===== src/rtl/audio_record_ctrl_pkg.sv =====
// ----------------------------------------------------------------------------
// audio_record_ctrl_pkg
// Shared constants and types for the audio capture path. The default packet
// count and word width also size the playback side, so both paths agree on
// how many packets a recording holds.
// Contents:
//   AUD_CLK_DIV    clk cycles per micClk half-period
//   AUD_WORD_W     bits per packet stored in audio memory
//   AUD_ADDR_W     audio memory address width
//   AUD_MEM_DEPTH  packets per recording
//   rec_state_e    capture FSM state encoding
// ----------------------------------------------------------------------------
package audio_record_ctrl_pkg;

    localparam int AUD_CLK_DIV   = 50;   // 100 MHz clk -> 1 MHz micClk
    localparam int AUD_WORD_W    = 32;
    localparam int AUD_ADDR_W    = 10;
    localparam int AUD_MEM_DEPTH = 937;

    typedef enum logic [1:0] {
        REC_IDLE   = 2'd0,
        REC_PREREC = 2'd1,   // settling word, captured but never written
        REC_RECORD = 2'd2,
        REC_DONE   = 2'd3
    } rec_state_e;

endpackage


===== src/rtl/audio_record_ctrl_if.sv =====
// ----------------------------------------------------------------------------
// audio_record_ctrl_if
// Write port of the shared audio memory.
//   we     1-cycle write strobe
//   addr   packet address
//   wdata  packet data
// Modports: master (capture controller drives), slave (memory receives).
// ----------------------------------------------------------------------------
interface audio_record_ctrl_if #(
    parameter int ADDR_W = audio_record_ctrl_pkg::AUD_ADDR_W,
    parameter int WORD_W = audio_record_ctrl_pkg::AUD_WORD_W
);

    logic              we;
    logic [ADDR_W-1:0] addr;
    logic [WORD_W-1:0] wdata;

    modport master (output we, output addr, output wdata);
    modport slave  (input  we, input  addr, input  wdata);

endinterface


===== src/rtl/audio_record_ctrl_pdm_clk_gen.sv =====
// ----------------------------------------------------------------------------
// pdm_clk_gen
// Free-running PDM microphone clock divider.
// Ports:
//   clk        in   system clock
//   reset      in   asynchronous, active-high
//   mic_clk_o  out  micClk, period 2*CLK_DIV clk cycles, 0 after reset
//   tick_o     out  high in the clk cycle whose closing edge raises micClk
// ----------------------------------------------------------------------------
module pdm_clk_gen
    import audio_record_ctrl_pkg::*;
#(
    parameter int CLK_DIV = AUD_CLK_DIV
) (
    input  logic clk,
    input  logic reset,
    output logic mic_clk_o,
    output logic tick_o
);

    localparam int              DIV_W    = (CLK_DIV > 1) ? $clog2(CLK_DIV) : 1;
    localparam logic [DIV_W-1:0] DIV_LAST = DIV_W'(CLK_DIV - 1);

    logic [DIV_W-1:0] div_cnt_q, div_cnt_d;
    logic             mic_clk_q, mic_clk_d;
    logic             div_wrap;

    always_comb begin
        // NOTE: every always_comb output gets a default first, so no path can
        // leave it unassigned and infer a latch.
        div_wrap  = (div_cnt_q == DIV_LAST);
        div_cnt_d = div_cnt_q + DIV_W'(1);
        mic_clk_d = mic_clk_q;
        if (div_wrap) begin
            div_cnt_d = '0;
            mic_clk_d = ~mic_clk_q;
        end
    end

    // NOTE: sequential state uses <= so every flop samples pre-edge values,
    // independent of process ordering.
    always_ff @(posedge clk or posedge reset) begin
        if (reset) begin
            div_cnt_q <= '0;
            mic_clk_q <= 1'b0;
        end else begin
            div_cnt_q <= div_cnt_d;
            mic_clk_q <= mic_clk_d;
        end
    end

    assign mic_clk_o = mic_clk_q;
    // Rising micClk edge is the moment the microphone's previous bit is
    // safely settled on micData.
    assign tick_o    = div_wrap & ~mic_clk_q;

endmodule


===== src/rtl/audio_record_ctrl.sv =====
// ----------------------------------------------------------------------------
// audio_record_ctrl
// Capture side of the audio path: drives the PDM mic clock, deserializes the
// 1-bit PDM stream MSB-first into WORD_W-bit packets and writes them to
// audio memory addresses 0..MEM_DEPTH-1. The first word after start is
// discarded while the microphone settles.
// Ports:
//   clk            in   system clock
//   reset          in   asynchronous, active-high
//   recordBtnEN_i  in   1-cycle start pulse (ignored outside IDLE)
//   stopBtnEN_i    in   1-cycle abort pulse (wins over a completing word)
//   micData_i      in   PDM data, asynchronous to clk
//   micClk_o       out  PDM clock, free-running
//   micLRSel_o     out  tied 0 (left channel)
//   recording_o    out  high in PREREC and RECORD
//   done_o         out  1-cycle pulse after the packet at MEM_DEPTH-1 is written
//   mem_if         master modport of the memory write port
// Build option:
//   AUD_REC_CIRCULAR_EN  defined: RECORD wraps the address to 0 after the
//                        last packet and keeps capturing, pulsing done_o on
//                        every wrap; only stop or reset ends capture.
// ----------------------------------------------------------------------------
module audio_record_ctrl
    import audio_record_ctrl_pkg::*;
#(
    parameter int CLK_DIV   = AUD_CLK_DIV,
    parameter int WORD_W    = AUD_WORD_W,
    parameter int ADDR_W    = AUD_ADDR_W,
    parameter int MEM_DEPTH = AUD_MEM_DEPTH
) (
    input  logic                clk,
    input  logic                reset,
    input  logic                recordBtnEN_i,
    input  logic                stopBtnEN_i,
    input  logic                micData_i,
    output logic                micClk_o,
    output logic                micLRSel_o,
    output logic                recording_o,
    output logic                done_o,
    audio_record_ctrl_if.master mem_if
);

    localparam int               BIT_W     = $clog2(WORD_W);
    localparam logic [BIT_W-1:0]  BIT_LAST  = BIT_W'(WORD_W - 1);
    localparam logic [ADDR_W-1:0] ADDR_LAST = ADDR_W'(MEM_DEPTH - 1);

    rec_state_e        state_q, state_d;
    logic              tick;
    logic              mic_meta_q, mic_sync_q;
    // Only the WORD_W-1 most recent samples are kept; the completing sample is
    // appended combinationally when the word is handed to the write stage.
    logic [WORD_W-2:0] hist_q, hist_d;
    logic [WORD_W-1:0] word_next;
    logic [BIT_W-1:0]  bit_cnt_q, bit_cnt_d;
    logic              we_q, we_d;
    logic [WORD_W-1:0] wdata_q, wdata_d;
    logic [ADDR_W-1:0] addr_q, addr_d;
    logic              capturing, word_done, last_write;
`ifdef AUD_REC_CIRCULAR_EN
    logic              wrap_q, wrap_d;
`endif

    pdm_clk_gen #(.CLK_DIV(CLK_DIV)) u_clk_gen (
        .clk       (clk),
        .reset     (reset),
        .mic_clk_o (micClk_o),
        .tick_o    (tick)
    );

    assign capturing  = (state_q == REC_PREREC) || (state_q == REC_RECORD);
    assign word_done  = tick && capturing && (bit_cnt_q == BIT_LAST);
    assign last_write = we_q && (addr_q == ADDR_LAST);
    assign word_next  = {hist_q, mic_sync_q};

    // ---------------- FSM: next state ----------------
    always_comb begin
        state_d = state_q;
        unique case (state_q)
            REC_IDLE:   if (recordBtnEN_i && !stopBtnEN_i) state_d = REC_PREREC;
            REC_PREREC: if (stopBtnEN_i)                   state_d = REC_IDLE;
                        else if (word_done)                state_d = REC_RECORD;
            REC_RECORD: if (stopBtnEN_i)                   state_d = REC_IDLE;
`ifndef AUD_REC_CIRCULAR_EN
                        else if (last_write)               state_d = REC_DONE;
`endif
            REC_DONE:                                      state_d = REC_IDLE;
            default:                                       state_d = REC_IDLE;
        endcase
    end

    // ---------------- FSM: outputs ----------------
    always_comb begin
        recording_o = capturing;
`ifdef AUD_REC_CIRCULAR_EN
        done_o      = wrap_q;
`else
        done_o      = (state_q == REC_DONE);
`endif
    end

    // ---------------- datapath next state ----------------
    always_comb begin
        hist_d    = tick ? word_next[WORD_W-2:0] : hist_q;

        bit_cnt_d = bit_cnt_q;
        if (state_q == REC_IDLE && state_d == REC_PREREC)
            bit_cnt_d = '0;
        else if (tick && capturing)
            bit_cnt_d = (bit_cnt_q == BIT_LAST) ? '0 : bit_cnt_q + BIT_W'(1);

        // Stop in the completing cycle drops the word.
        we_d    = (state_q == REC_RECORD) && word_done && !stopBtnEN_i;
        wdata_d = we_d ? word_next : wdata_q;

        // Address advances in the cycle after the strobe.
        addr_d = addr_q;
        if (state_q == REC_IDLE)
            addr_d = '0;
        else if (we_q && state_q == REC_RECORD) begin
            if (addr_q != ADDR_LAST)
                addr_d = addr_q + ADDR_W'(1);
`ifdef AUD_REC_CIRCULAR_EN
            else
                addr_d = '0;
`endif
        end

`ifdef AUD_REC_CIRCULAR_EN
        wrap_d = last_write && (state_q == REC_RECORD) && !stopBtnEN_i;
`endif
    end

    // ---------------- registers ----------------
    always_ff @(posedge clk or posedge reset) begin
        if (reset) begin
            state_q    <= REC_IDLE;
            mic_meta_q <= 1'b0;
            mic_sync_q <= 1'b0;
            hist_q     <= '0;
            bit_cnt_q  <= '0;
            we_q       <= 1'b0;
            wdata_q    <= '0;
            addr_q     <= '0;
`ifdef AUD_REC_CIRCULAR_EN
            wrap_q     <= 1'b0;
`endif
        end else begin
            state_q    <= state_d;
            mic_meta_q <= micData_i;     // two-flop synchronizer
            mic_sync_q <= mic_meta_q;
            hist_q     <= hist_d;
            bit_cnt_q  <= bit_cnt_d;
            we_q       <= we_d;
            wdata_q    <= wdata_d;
            addr_q     <= addr_d;
`ifdef AUD_REC_CIRCULAR_EN
            wrap_q     <= wrap_d;
`endif
        end
    end

    assign micLRSel_o   = 1'b0;
    assign mem_if.we    = we_q;
    assign mem_if.addr  = addr_q;
    assign mem_if.wdata = wdata_q;

endmodule


===== src/flat_wrapper.sv =====
// flat-port wrapper written by rule: the top's interface ports become plain ports
module audio_record_ctrl_flat import audio_record_ctrl_pkg::*;
#(
    parameter int CLK_DIV   = AUD_CLK_DIV,
    parameter int WORD_W    = AUD_WORD_W,
    parameter int ADDR_W    = AUD_ADDR_W,
    parameter int MEM_DEPTH = AUD_MEM_DEPTH
)
  (clk, reset, recordBtnEN_i, stopBtnEN_i, micData_i, micClk_o, micLRSel_o, recording_o, done_o, mem_if_we, mem_if_addr, mem_if_wdata);
  audio_record_ctrl_if #(.ADDR_W(ADDR_W), .WORD_W(WORD_W)) mem_if_i ();
  input  logic clk;
  input  logic reset;
  input  logic recordBtnEN_i;
  input  logic stopBtnEN_i;
  input  logic micData_i;
  output logic micClk_o;
  output logic micLRSel_o;
  output logic recording_o;
  output logic done_o;
  output wire logic [$bits(mem_if_i.we)-1:0] mem_if_we;
  output wire logic [$bits(mem_if_i.addr)-1:0] mem_if_addr;
  output wire logic [$bits(mem_if_i.wdata)-1:0] mem_if_wdata;
  assign mem_if_we = mem_if_i.we;
  assign mem_if_addr = mem_if_i.addr;
  assign mem_if_wdata = mem_if_i.wdata;
  audio_record_ctrl #(.CLK_DIV(CLK_DIV), .WORD_W(WORD_W), .ADDR_W(ADDR_W), .MEM_DEPTH(MEM_DEPTH)) u_core (.clk(clk), .reset(reset), .recordBtnEN_i(recordBtnEN_i), .stopBtnEN_i(stopBtnEN_i), .micData_i(micData_i), .micClk_o(micClk_o), .micLRSel_o(micLRSel_o), .recording_o(recording_o), .done_o(done_o), .mem_if(mem_if_i));
endmodule

===== config.mk =====
export PLATFORM = asap7
export DESIGN_NAME = audio_record_ctrl_flat
export DESIGN_NICKNAME = d
export VERILOG_FILES = /design/src/rtl/audio_record_ctrl_pkg.sv /design/src/rtl/audio_record_ctrl_if.sv /design/src/rtl/audio_record_ctrl_pdm_clk_gen.sv /design/src/rtl/audio_record_ctrl.sv /design/src/flat_wrapper.sv
export SDC_FILE = /design/constraint.sdc
export NUM_CORES = 1
export LEC_CHECK = 0
export ABC_AREA = 1
export ABC_CLOCK_PERIOD_IN_PS = 600
export BUFFER_PORTS_ARGS = -buffer_cell BUFx2_ASAP7_75t_R
export CAP_MARGIN = 5
export CORE_MARGIN = 1
export CORE_UTILIZATION = 64
export CORNER = BC
export DETAILED_ROUTE_END_ITERATION = 6
export GPL_ROUTABILITY_DRIVEN = 0
export PLACE_DENSITY_LB_ADDON = 0.15
export SLEW_MARGIN = 20
export SYNTH_ARGS = -nofsm -noshare
export SYNTH_HDL_FRONTEND = slang
export SYNTH_SLANG_ARGS = --single-unit

===== constraint.sdc =====
# times in ps, capacitances in fF
create_clock -name clk -period 600 [get_ports clk]
set_clock_uncertainty 10 [all_clocks]
set_input_delay 120 -clock clk [delete_from_list [all_inputs] [get_ports clk]]
set_output_delay 120 -clock clk [all_outputs]
set_load 0.5 [all_outputs]

==> results.py, run 1 <==
metrics = {
    "synth": {
        "synth-xor-area-share": 0.0113,
        "seq_area_frac_synth": 0.482,
        "ys_ff_latch": 90,
        "yosysWarnings": 1,
        "yosysUniqueCellTypes": 27,
        "synth_compound_area_frac": 0.0831,
        "syn-cell-area_um2": 70.7,
        "synth.avg_cell_area_um2": 0.153,
        "synth_comb_area_leader": "simple AND/OR/NAND/NOR gates",
        "syn_inst": 462,
        "synth_adder_area_share": 0,
        "synth-simple-area-share": 0.334,
    },
    "clock_tree": {
        "cts_sinks": 90,
        "cts_buffer_depth": 2,
        "cts_root_buf": "BUFx2",
        "cts-buffers-inserted": 9,
        "post-cts-setup-buffers": 0,
        "cts_tree": "done",
        "cts_max_level": 3,
        "ctsHoldBuffers": 0,
        "clk_pin_slew_ps": 32,
        "cts.repair.resized": 0,
        "clk_latency_ps": 50,
    },
    "placed_design": {
        "io_buffers": 50,
        "dp_hpwl_um": 722,
        "placed_area_um2": 78.8,
    },
    "timing": {
        "maxClockFrequency_ghz": 2.53,
        "finalHoldViolCount": 0,
        "fin_crit_sh": 0.659,
        "tightest_slew_ps": 188,
        "rsz0062_at_grt": "no",
        "relSlewSlack": 0.412,
        "fin_tns_setup_ps": 0,
        "slew_violations": 0,
        "setup_viol": 0,
        "fin_crit_ps": 395,
        "hold_ws_ps": 22.7,
    },
    "route": {
        "initialDrtViolationCount": 90,
        "ant_nets": 0,
        "vias": 3987,
        "avgRoutedWirePerCell_um": 1.47,
        "drt_pre_antenna_iters": 3,
        "avgViaCountPerCell": 5.89,
        "wirelength_um": 997,
        "drc": 0,
    },
    "final_layout": {
        "area_delta_synth_final_pct": 14.0,
        "drive_gt1_frac": 0.261,
        "fillers": 538,
        "nets": 602,
        "diodes": 0,
        "final_area_um2": 80.6,
    },
    "critical_path": {
        "worstSetupPathType": "reg2reg",
        "cp-end-kind": "register",
        "path_buf_inv": 2,
        "path_common_cell": "NAND2x2",
        "critPathLaunchType": "register",
        "critPathMaxStageDelay_ps": 84,
        "crit_arrival_ps": 420,
        "crit_fanout": 36,
        "critPathRequiredTime_ps": 625,
        "critPathSlowestCell": "NAND2x2",
        "critPathTopFamily": "simple AND/OR/NAND/NOR gates",
        "crit_chain": "INVx2 -> NAND2x1 -> NOR2x2 -> NAND3x2 -> NOR3x2 -> NAND2x2 -> BUFx3 -> NAND2x2 -> NAND2x2",
    },
    "global_route": {
        "grt_pass1_wl_um": 1740,
        "globalRoute.totalOverflow": 0,
        "grt_max_degree": 66,
        "grtUsageTotal": 0.0855,
        "grt_pass1_vias": 3956,
    },
    "floorplanning": {
        "die_w_um": 12.5,
        "die_y_um": 12.5,
        "rows": 38,
        "initial_core_util": 0.658,
        "die-area_um2": 157,
        "pin_count": 52,
        "core-area_um2": 107,
    },
    "flow_run": {
        "drv_cap": 0,
    },
    "run_status": {
        "status": "completed",
    },
    "power": {
        "powerDensity_nw_per_um2": 3590,
        "p_leak_nw": 38.6,
        "ir_drop_mv": 1.82,
        "finalPower_uw": 290,
    },
    "hold_path": {
        "hold_path.class": "reg2reg",
    },
}
==> metal layers <==
layer  GRT usage  wire length, µm
M2         0.185              351
M3         0.182              525
M4        0.0206               83
M5        0.0312               37
M6             0                0
M7             0                0
==> cell type report <==
cell class,instances,area (µm²),share of cell area
Tie cell,91,3.98,0.0494
Inverter,96,4.24,0.0526
Multi-Input combinational cell,255,30.3,0.376
Clock buffer,15,1.78,0.0221
Sequential cell,90,34.1,0.423
Timing Repair Buffer,54,3.99,0.0496
Tap cell,76,2.22,0.0275
==> synth_stat cells <==
master        n  area share
OR4x1         2      0.0029
NOR3x1        5       0.011
NOR2x2        1      0.0021
AND3x1        6      0.0074
AO21x1       39       0.048
OAI21x1       7       0.012
TIEHIx1       1     0.00062
TIELOx1       1     0.00062
NAND2x1      14       0.017
BUFx2        13       0.013
OR3x1         2      0.0025
NAND3x2       1      0.0041
OA21x2        7       0.010
NAND3x1      36       0.082
AND2x2        9       0.011
BUFx3         3      0.0037
XNOR2x2       1      0.0023
AND4x1        2      0.0029
AOI21x1       8       0.013
BUFx12f       3       0.011
NAND2x2      61        0.13
NOR2x1       49       0.061
INVx2         2      0.0016
INVx1        94       0.058
NOR3x2        1      0.0041
DFFASRHQNx1  90        0.48
XOR2x2        4      0.0091
==> kinds of logic after synthesis <==
family          Yosys count
simple gates            189
buf+inv                 115
flops                    90
compound gates           61
xor+xnor                  5
other cells               2
==> through the flow <==
step | setup WS, ps | std cells | utilization
after floorplan | 306 | 551 | -
after global placement | 216 | 662 | 0.733
after detailed placement | 209 | 662 | 0.733
after CTS | 205 | 677 | 0.750
after global routing | 191 | 677 | 0.750
final | 205 | 677 | 0.750
==> sequential cells by signal, indices dropped and copies added, names as in the netlist <==
| name | count |
|---|---|
| u_core.bit_cnt_q | 5 |
| u_core.hist_q | 31 |
| u_core.mem_if.addr | 10 |
| u_core.mem_if.wdata | 32 |
| u_core.mem_if.we | 1 |
| u_core.mic_meta_q | 1 |
| u_core.mic_sync_q | 1 |
| u_core.state_q | 2 |
| u_core.u_clk_gen.div_cnt_q | 6 |
| u_core.u_clk_gen.mic_clk_o | 1 |
==> cells in the final DEF, fill, tap and decap left out, types with 2 or more instances in the layout <==
| cell | instances |
|---|---|
| NAND2x2 | 61 |
| BUFx3 | 4 |
| XOR2x2 | 4 |
| TIEHIx1 | 90 |
| NAND3x1 | 36 |
| AOI21x1 | 8 |
| NOR2x1 | 49 |
| BUFx8 | 2 |
| INVx2 | 3 |
| BUFx12 | 3 |
| AND2x2 | 9 |
| NOR3x1 | 5 |
| INVx1 | 93 |
| OA21x2 | 7 |
| OR3x1 | 2 |
| AND3x1 | 6 |
| NAND2x1 | 14 |
| AND4x1 | 2 |
| DFFASRHQNx1 | 90 |
| OR4x1 | 2 |
| AO21x1 | 39 |
| OAI21x1 | 7 |
| BUFx2 | 60 |
==> power by group <==
part	total, mW	internal (mW)	leakage (nW)	switching [mW]
Clock	0.142	0.0709	1.42	0.0716
Combinational	0.0204	0.00455	28.0	0.0158
Sequential	0.127	0.126	9.12	0.000714
Total	0.290	0.201	38.6	0.0881
==> worst paths after layout <==
kind | startpoint | to | slack (ps) | cells after the start
hold reg to reg | u_core.mic_meta_q | u_core.mic_sync_q | 23 | 1
min in group asynchronous | reset | u_core.mem_if.wdata[15] | 74 | 2
setup reg to reg | u_core.u_clk_gen.div_cnt_q[0] | u_core.mem_if.wdata[12] | 205 | 9
hold / removal | u_core.mic_meta_q | u_core.mic_sync_q | 23 | 1
max in group asynchronous | reset | u_core.hist_q[28] | 402 | 3
setup / recovery | u_core.u_clk_gen.div_cnt_q[0] | u_core.mem_if.wdata[12] | 205 | 9
Power figures use the tool's default switching activity.
==> run 2, diff against run 1 <==
--- a/config.mk
+++ b/config.mk
@@ -6,11 +6,11 @@
 export NUM_CORES = 1
 export LEC_CHECK = 0
 export ABC_AREA = 1
-export ABC_CLOCK_PERIOD_IN_PS = 600
+export ABC_CLOCK_PERIOD_IN_PS = 324
 export BUFFER_PORTS_ARGS = -buffer_cell BUFx2_ASAP7_75t_R
 export CAP_MARGIN = 5
 export CORE_MARGIN = 1
-export CORE_UTILIZATION = 64
+export CORE_UTILIZATION = 54
 export CORNER = BC
 export DETAILED_ROUTE_END_ITERATION = 6
 export GPL_ROUTABILITY_DRIVEN = 0
==> constraint.sdc (replaced) <==
# times in ps, capacitances in fF
create_clock -name clk -period 324 [get_ports clk]
set_clock_uncertainty 10 [all_clocks]
set_input_delay 64.8 -clock clk [delete_from_list [all_inputs] [get_ports clk]]
set_output_delay 64.8 -clock clk [all_outputs]
set_load 0.5 [all_outputs]
==> results.py, run 2 (synthesis results as in run 1) <==
metrics = {
    "run_status": {
        "status": "completed",
    },
    "clock_tree": {
        "cts_root_buf": "BUFx4",
        "clk_pin_slew_ps": 19,
        "cts_tree": "done",
        "clk_latency_ps": 48,
        "cts-buffers-inserted": 9,
        "cts_sinks": 90,
        "cts_max_level": 3,
        "cts_buffer_depth": 2,
        "post-cts-setup-buffers": 0,
    },
    "route": {
        "vias": 4070,
        "initialDrtViolationCount": 99,
        "drt_pre_antenna_iters": 3,
        "drc": 0,
        "ant_nets": 0,
        "avgViaCountPerCell": 5.91,
        "avgRoutedWirePerCell_um": 1.46,
        "wirelength_um": 1010,
    },
    "placed_design": {
        "placedCellCount": 673,
        "io_buffers": 50,
        "dp_hpwl_um": 718,
    },
    "timing": {
        "slew_violations": 0,
        "maxClockFrequency_ghz": 3.41,
        "rsz0062_at_grt": "no",
        "setup_viol": 0,
        "fin_tns_setup_ps": 0,
        "fin_crit_sh": 0.904,
        "fin_crit_ps": 293,
        "tightest_slew_ps": 182,
        "finalHoldViolCount": 0,
        "relSlewSlack": 0.431,
    },
    "global_route": {
        "grtUsageTotal": 0.0742,
        "grt_pass1_vias": 3905,
        "globalRoute.totalOverflow": 0,
        "grt_pass1_wl_um": 1740,
        "grt_max_degree": 65,
    },
    "power": {
        "powerDensity_nw_per_um2": 6580,
        "p_leak_nw": 39.1,
        "ir_drop_mv": 2.10,
    },
    "critical_path": {
        "crit_arrival_ps": 317,
        "worstSetupPathType": "reg2reg",
        "cp-end-kind": "register",
        "critPathRequiredTime_ps": 348,
        "crit_fanout": 64,
        "critPathLaunchType": "register",
    },
    "hold_path": {
        "hold_path.class": "in2reg",
    },
    "final_layout": {
        "largest_reg_flops": 32,
        "nets": 606,
        "area_delta_synth_final_pct": 14.9,
        "layout.cells.non_filler": 689,
        "final_common_cell": "INVx1",
        "drive_gt1_frac": 0.266,
        "final_cell_mix": "INVx1, DFFASRHQNx1, TIEHIx1, NAND2x2, BUFx2",
        "diodes": 0,
    },
    "floorplanning": {
        "rows": 42,
        "core-area_um2": 129,
        "initial_core_util": 0.547,
        "die_y_um": 13.4,
        "die_w_um": 13.4,
        "pin_count": 52,
        "die-area_um2": 181,
    },
    "flow_run": {
        "drv_cap": 0,
    },
}
-- run 2: cell count changes in the layout (fill, tap and decap cells not counted), sizes merged --
cell | before | now
BUF | 69 | 72
INV | 96 | 97
-- run 2: worst paths after layout --
| path | start | endpoint | slack (ps) | cells past startpoint |
|---|---|---|---|---|
| setup / recovery | u_core.u_clk_gen.div_cnt_q[0] | u_core.bit_cnt_q[1] | 31 | 8 |
| hold / removal | micData_i | u_core.mic_meta_q | 15 | 2 |
| setup reg to reg | u_core.u_clk_gen.div_cnt_q[0] | u_core.bit_cnt_q[1] | 31 | 8 |
| hold reg to reg | u_core.mic_meta_q | u_core.mic_sync_q | 23 | 1 |
| max in group asynchronous | reset | u_core.hist_q[26] | 212 | 3 |
| min in group asynchronous | reset | u_core.mem_if.wdata[16] | 22 | 2 |
-- run 2: area by class of cell --
| type | count | area, µm² |
|---|---|---|
| Clock inverter | 1 | 0.0875 |
| Multi-Input combinational cell | 255 | 30.3 |
| Timing Repair Buffer | 58 | 4.45 |
| Clock buffer | 14 | 1.65 |
| Fill cell | 681 | 48.0 |
| Tie cell | 91 | 3.98 |
| Tap cell | 84 | 2.45 |
| Sequential cell | 90 | 34.1 |
| Inverter | 96 | 4.24 |
-- run 2: worst max-delay path, stage by stage (launching register included) --
cell and delay [ps]:
DFFASRHQNx1 55, INVx2 8, NAND2x1 12, NOR2x2 14, NAND3x2 15, BUFx3 50
NOR2x1 39, AO21x1 27, AOI21x1 9
-- run 2: routing by layer --
layer | vias to the layer above | wire, µm | global-route usage
M3 | 188 | 507 | 0.150
M7 | - | 0 | 0
M6 | 0 | 0 | 0
M2 | 2268 | 380 | 0.164
M5 | 0 | 36 | 0.0304
M4 | 38 | 84 | 0.0206
M1 | 1576 | - | -
-- run 2: repair_timing --
action,CTS,global route
gates resized for setup,0,0
hold endpoints to repair,0,1
endpoints found under the setup margin,0,0
hold buffers,0,1
-- run 2: per-stage QoR --
stage | setup WS [ps] | instance area, µm² | util | hold slack (ps) | total power, mW
global placement | 59.9 | 79.4 | 0.615 | 22.4 | 0.280
global route | 44.4 | 81.3 | 0.629 | 12.0 | 0.553
CTS | 54.7 | 81.2 | 0.628 | 2.24 | 0.539
detailed placement | 58.4 | 79.4 | 0.615 | 22.0 | 0.281
floorplan | 85.1 | 74.6 | - | 20.8 | 0.275
finish | 31.0 | 81.3 | 0.629 | 15.0 | 0.535
-- run 2: power breakdown --
| part | switching (mW) | internal, mW | leakage, nW |
|---|---|---|---|
| clock | 0.137 | 0.125 | 1.37 |
| combinational | 0.0295 | 0.00926 | 28.6 |
| sequential | 0.00133 | 0.234 | 9.12 |
| total | 0.167 | 0.367 | 39.1 |
==> run 3, diff against run 2 <==
--- a/config.mk
+++ b/config.mk
@@ -7,13 +7,14 @@
 export LEC_CHECK = 0
 export ABC_AREA = 1
 export ABC_CLOCK_PERIOD_IN_PS = 324
-export BUFFER_PORTS_ARGS = -buffer_cell BUFx2_ASAP7_75t_R
 export CAP_MARGIN = 5
-export CORE_MARGIN = 1
-export CORE_UTILIZATION = 54
+export CORE_MARGIN = 2.5
+export CORE_UTILIZATION = 57
 export CORNER = BC
 export DETAILED_ROUTE_END_ITERATION = 6
+export DONT_BUFFER_PORTS = 1
 export GPL_ROUTABILITY_DRIVEN = 0
+export GPL_TIMING_DRIVEN = 0
 export PLACE_DENSITY_LB_ADDON = 0.15
 export SLEW_MARGIN = 20
 export SYNTH_ARGS = -nofsm -noshare
==> results.py, run 3 (synthesis results as in run 1) <==
metrics = {
    "run_status": {
        "status": "completed",
    },
    "final_layout": {
        "drive_gt1_frac": 0.222,
        "final_cell_mix": "INVx1, DFFASRHQNx1, TIEHIx1, NAND2x2, NOR2x1",
        "layout.cells.non_filler": 651,
        "largest_reg_flops": 32,
        "area_delta_synth_final_pct": 12.2,
        "final_area_um2": 79.4,
        "final_common_cell": "INVx1",
        "diodes": 0,
        "nets": 571,
    },
    "critical_path": {
        "path_common_cell": "NAND2x2",
        "crit_arrival_ps": 260,
        "worstSetupPathType": "reg2reg",
        "critPathSlowestCell": "DFFASRHQNx1",
        "cp-end-kind": "register",
        "critPathRequiredTime_ps": 349,
        "crit_fanout": 10,
        "crit_chain": "INVx2 -> NAND2x1 -> NOR2x2 -> NAND3x2 -> NOR3x2 -> NAND2x2 -> BUFx12f -> NAND2x2 -> NAND2x2",
        "critPathMaxStageDelay_ps": 56,
        "critPathLaunchType": "register",
    },
    "timing": {
        "setup_ws_ps": 89.2,
        "fin_crit_sh": 0.725,
        "maxClockFrequency_ghz": 4.26,
        "rsz0062_at_grt": "no",
        "setup_viol": 0,
        "tightest_slew_ps": 64.8,
        "fin_tns_setup_ps": 0,
        "slew_violations": 0,
        "relSlewSlack": 0.797,
        "fin_crit_ps": 235,
        "finalHoldViolCount": 0,
    },
    "clock_tree": {
        "cts_root_buf": "BUFx4",
        "cts_sinks": 90,
        "clk_latency_ps": 48,
        "ctsHoldBuffers": 1,
        "cts_buffer_depth": 2,
        "post-cts-setup-buffers": 0,
        "clk_pin_slew_ps": 20,
        "cts.repair.resized": 0,
        "cts_max_level": 3,
        "cts-buffers-inserted": 9,
        "cts_tree": "done",
    },
    "route": {
        "wl_m2_um": 396,
        "vias": 3849,
        "drt_pre_antenna_iters": 4,
        "initialDrtViolationCount": 84,
        "wirelength_um": 1070,
        "route.m3.wl_um": 553,
        "avgRoutedWirePerCell_um": 1.65,
        "ant_nets": 0,
        "route.m4.wl_um": 101,
        "avgViaCountPerCell": 5.91,
        "drc": 0,
    },
    "placed_design": {
        "placedCellCount": 633,
        "dpl_worst_slack_ps": 93.0,
        "io_buffers": 0,
        "dp_hpwl_um": 821,
        "placed_area_um2": 77.6,
    },
    "power": {
        "ir_drop_mv": 4.33,
        "powerDensity_nw_per_um2": 6510,
        "finalPower_uw": 517,
        "p_leak_nw": 38.5,
    },
    "hold_path": {
        "hold_path.class": "in2reg",
    },
    "floorplanning": {
        "die_y_um": 16.1,
        "die_w_um": 16.1,
        "die-area_um2": 260,
        "core-area_um2": 120,
        "initial_core_util": 0.591,
        "rows": 40,
        "pin_count": 52,
    },
    "global_route": {
        "grt_max_degree": 36,
        "grt_pass1_vias": 3687,
        "grtUsageTotal": 0.0519,
        "globalRoute.totalOverflow": 0,
        "grt_pass1_wl_um": 1810,
    },
    "flow_run": {
        "drv_cap": 0,
    },
}
-- run 3: changes by cell type in the layout (fill, tap and decap cells not counted), sizes merged --
| cell | delta |
|---|---|
| BUF | -37 |
| INV | +3 |
-- run 3: critical path, delay by kind of cell (launching register included) --
| kind | cells | cell delay, ps |
|---|---|---|
| simple gates | 7 | 115 |
| buf+inv | 2 | 31 |
| flops | 1 | 56 |
-- run 3: metal layers --
metal,up-vias,share of wire,track usage
M7,-,0,0
M6,0,0,0
M5,0,0.021,0.0123
M4,42,0.094,0.0247
M3,157,0.52,0.105
M2,2143,0.37,0.111
M1,1507,-,-
-- run 3: cell type report --
cell class	instances	area, µm²
inverters	96	4.26
fillers	601	40.2
multi-input cells	255	30.3
flip-flops and latches	90	34.1
clock buffers	12	1.30
well taps	80	2.33
repair buffers	4	0.787
tie cells	91	3.98
plain buffers	19	2.00
clock inverters	4	0.306
-- run 3: final timing paths --
path	from	end	slack, ps	cells past startpoint
setup reg to reg	u_core.u_clk_gen.div_cnt_q[0]	u_core.mem_if.wdata[7]	89	9
min in group asynchronous	reset	u_core.mem_if.wdata[17]	17	2
setup / recovery	u_core.u_clk_gen.div_cnt_q[0]	u_core.mem_if.wdata[7]	89	9
hold reg to reg	u_core.mic_meta_q	u_core.mic_sync_q	22	1
hold / removal	micData_i	u_core.mic_meta_q	4	1
max in group asynchronous	reset	u_core.mem_if.addr[8]	203	4
-- run 3: power breakdown --
part / internal [mW] / leakage (nW) / total (mW) / switching [mW]
Clock: 0.102 / 1.21 / 0.242 / 0.140
Sequential: 0.233 / 9.12 / 0.235 / 0.00132
Combinational: 0.0104 / 28.1 / 0.0401 / 0.0297
-- run 3: per-stage QoR --
step / utilization / hold slack (ps)
2_1_floorplan: - / 20.8
3_3_place_gp: 0.644 / 22.1
3_5_place_dp: 0.649 / 22.1
4_1_cts: 0.663 / 2.28
5_1_grt: 0.664 / 0.417
6_report: 0.664 / 3.66
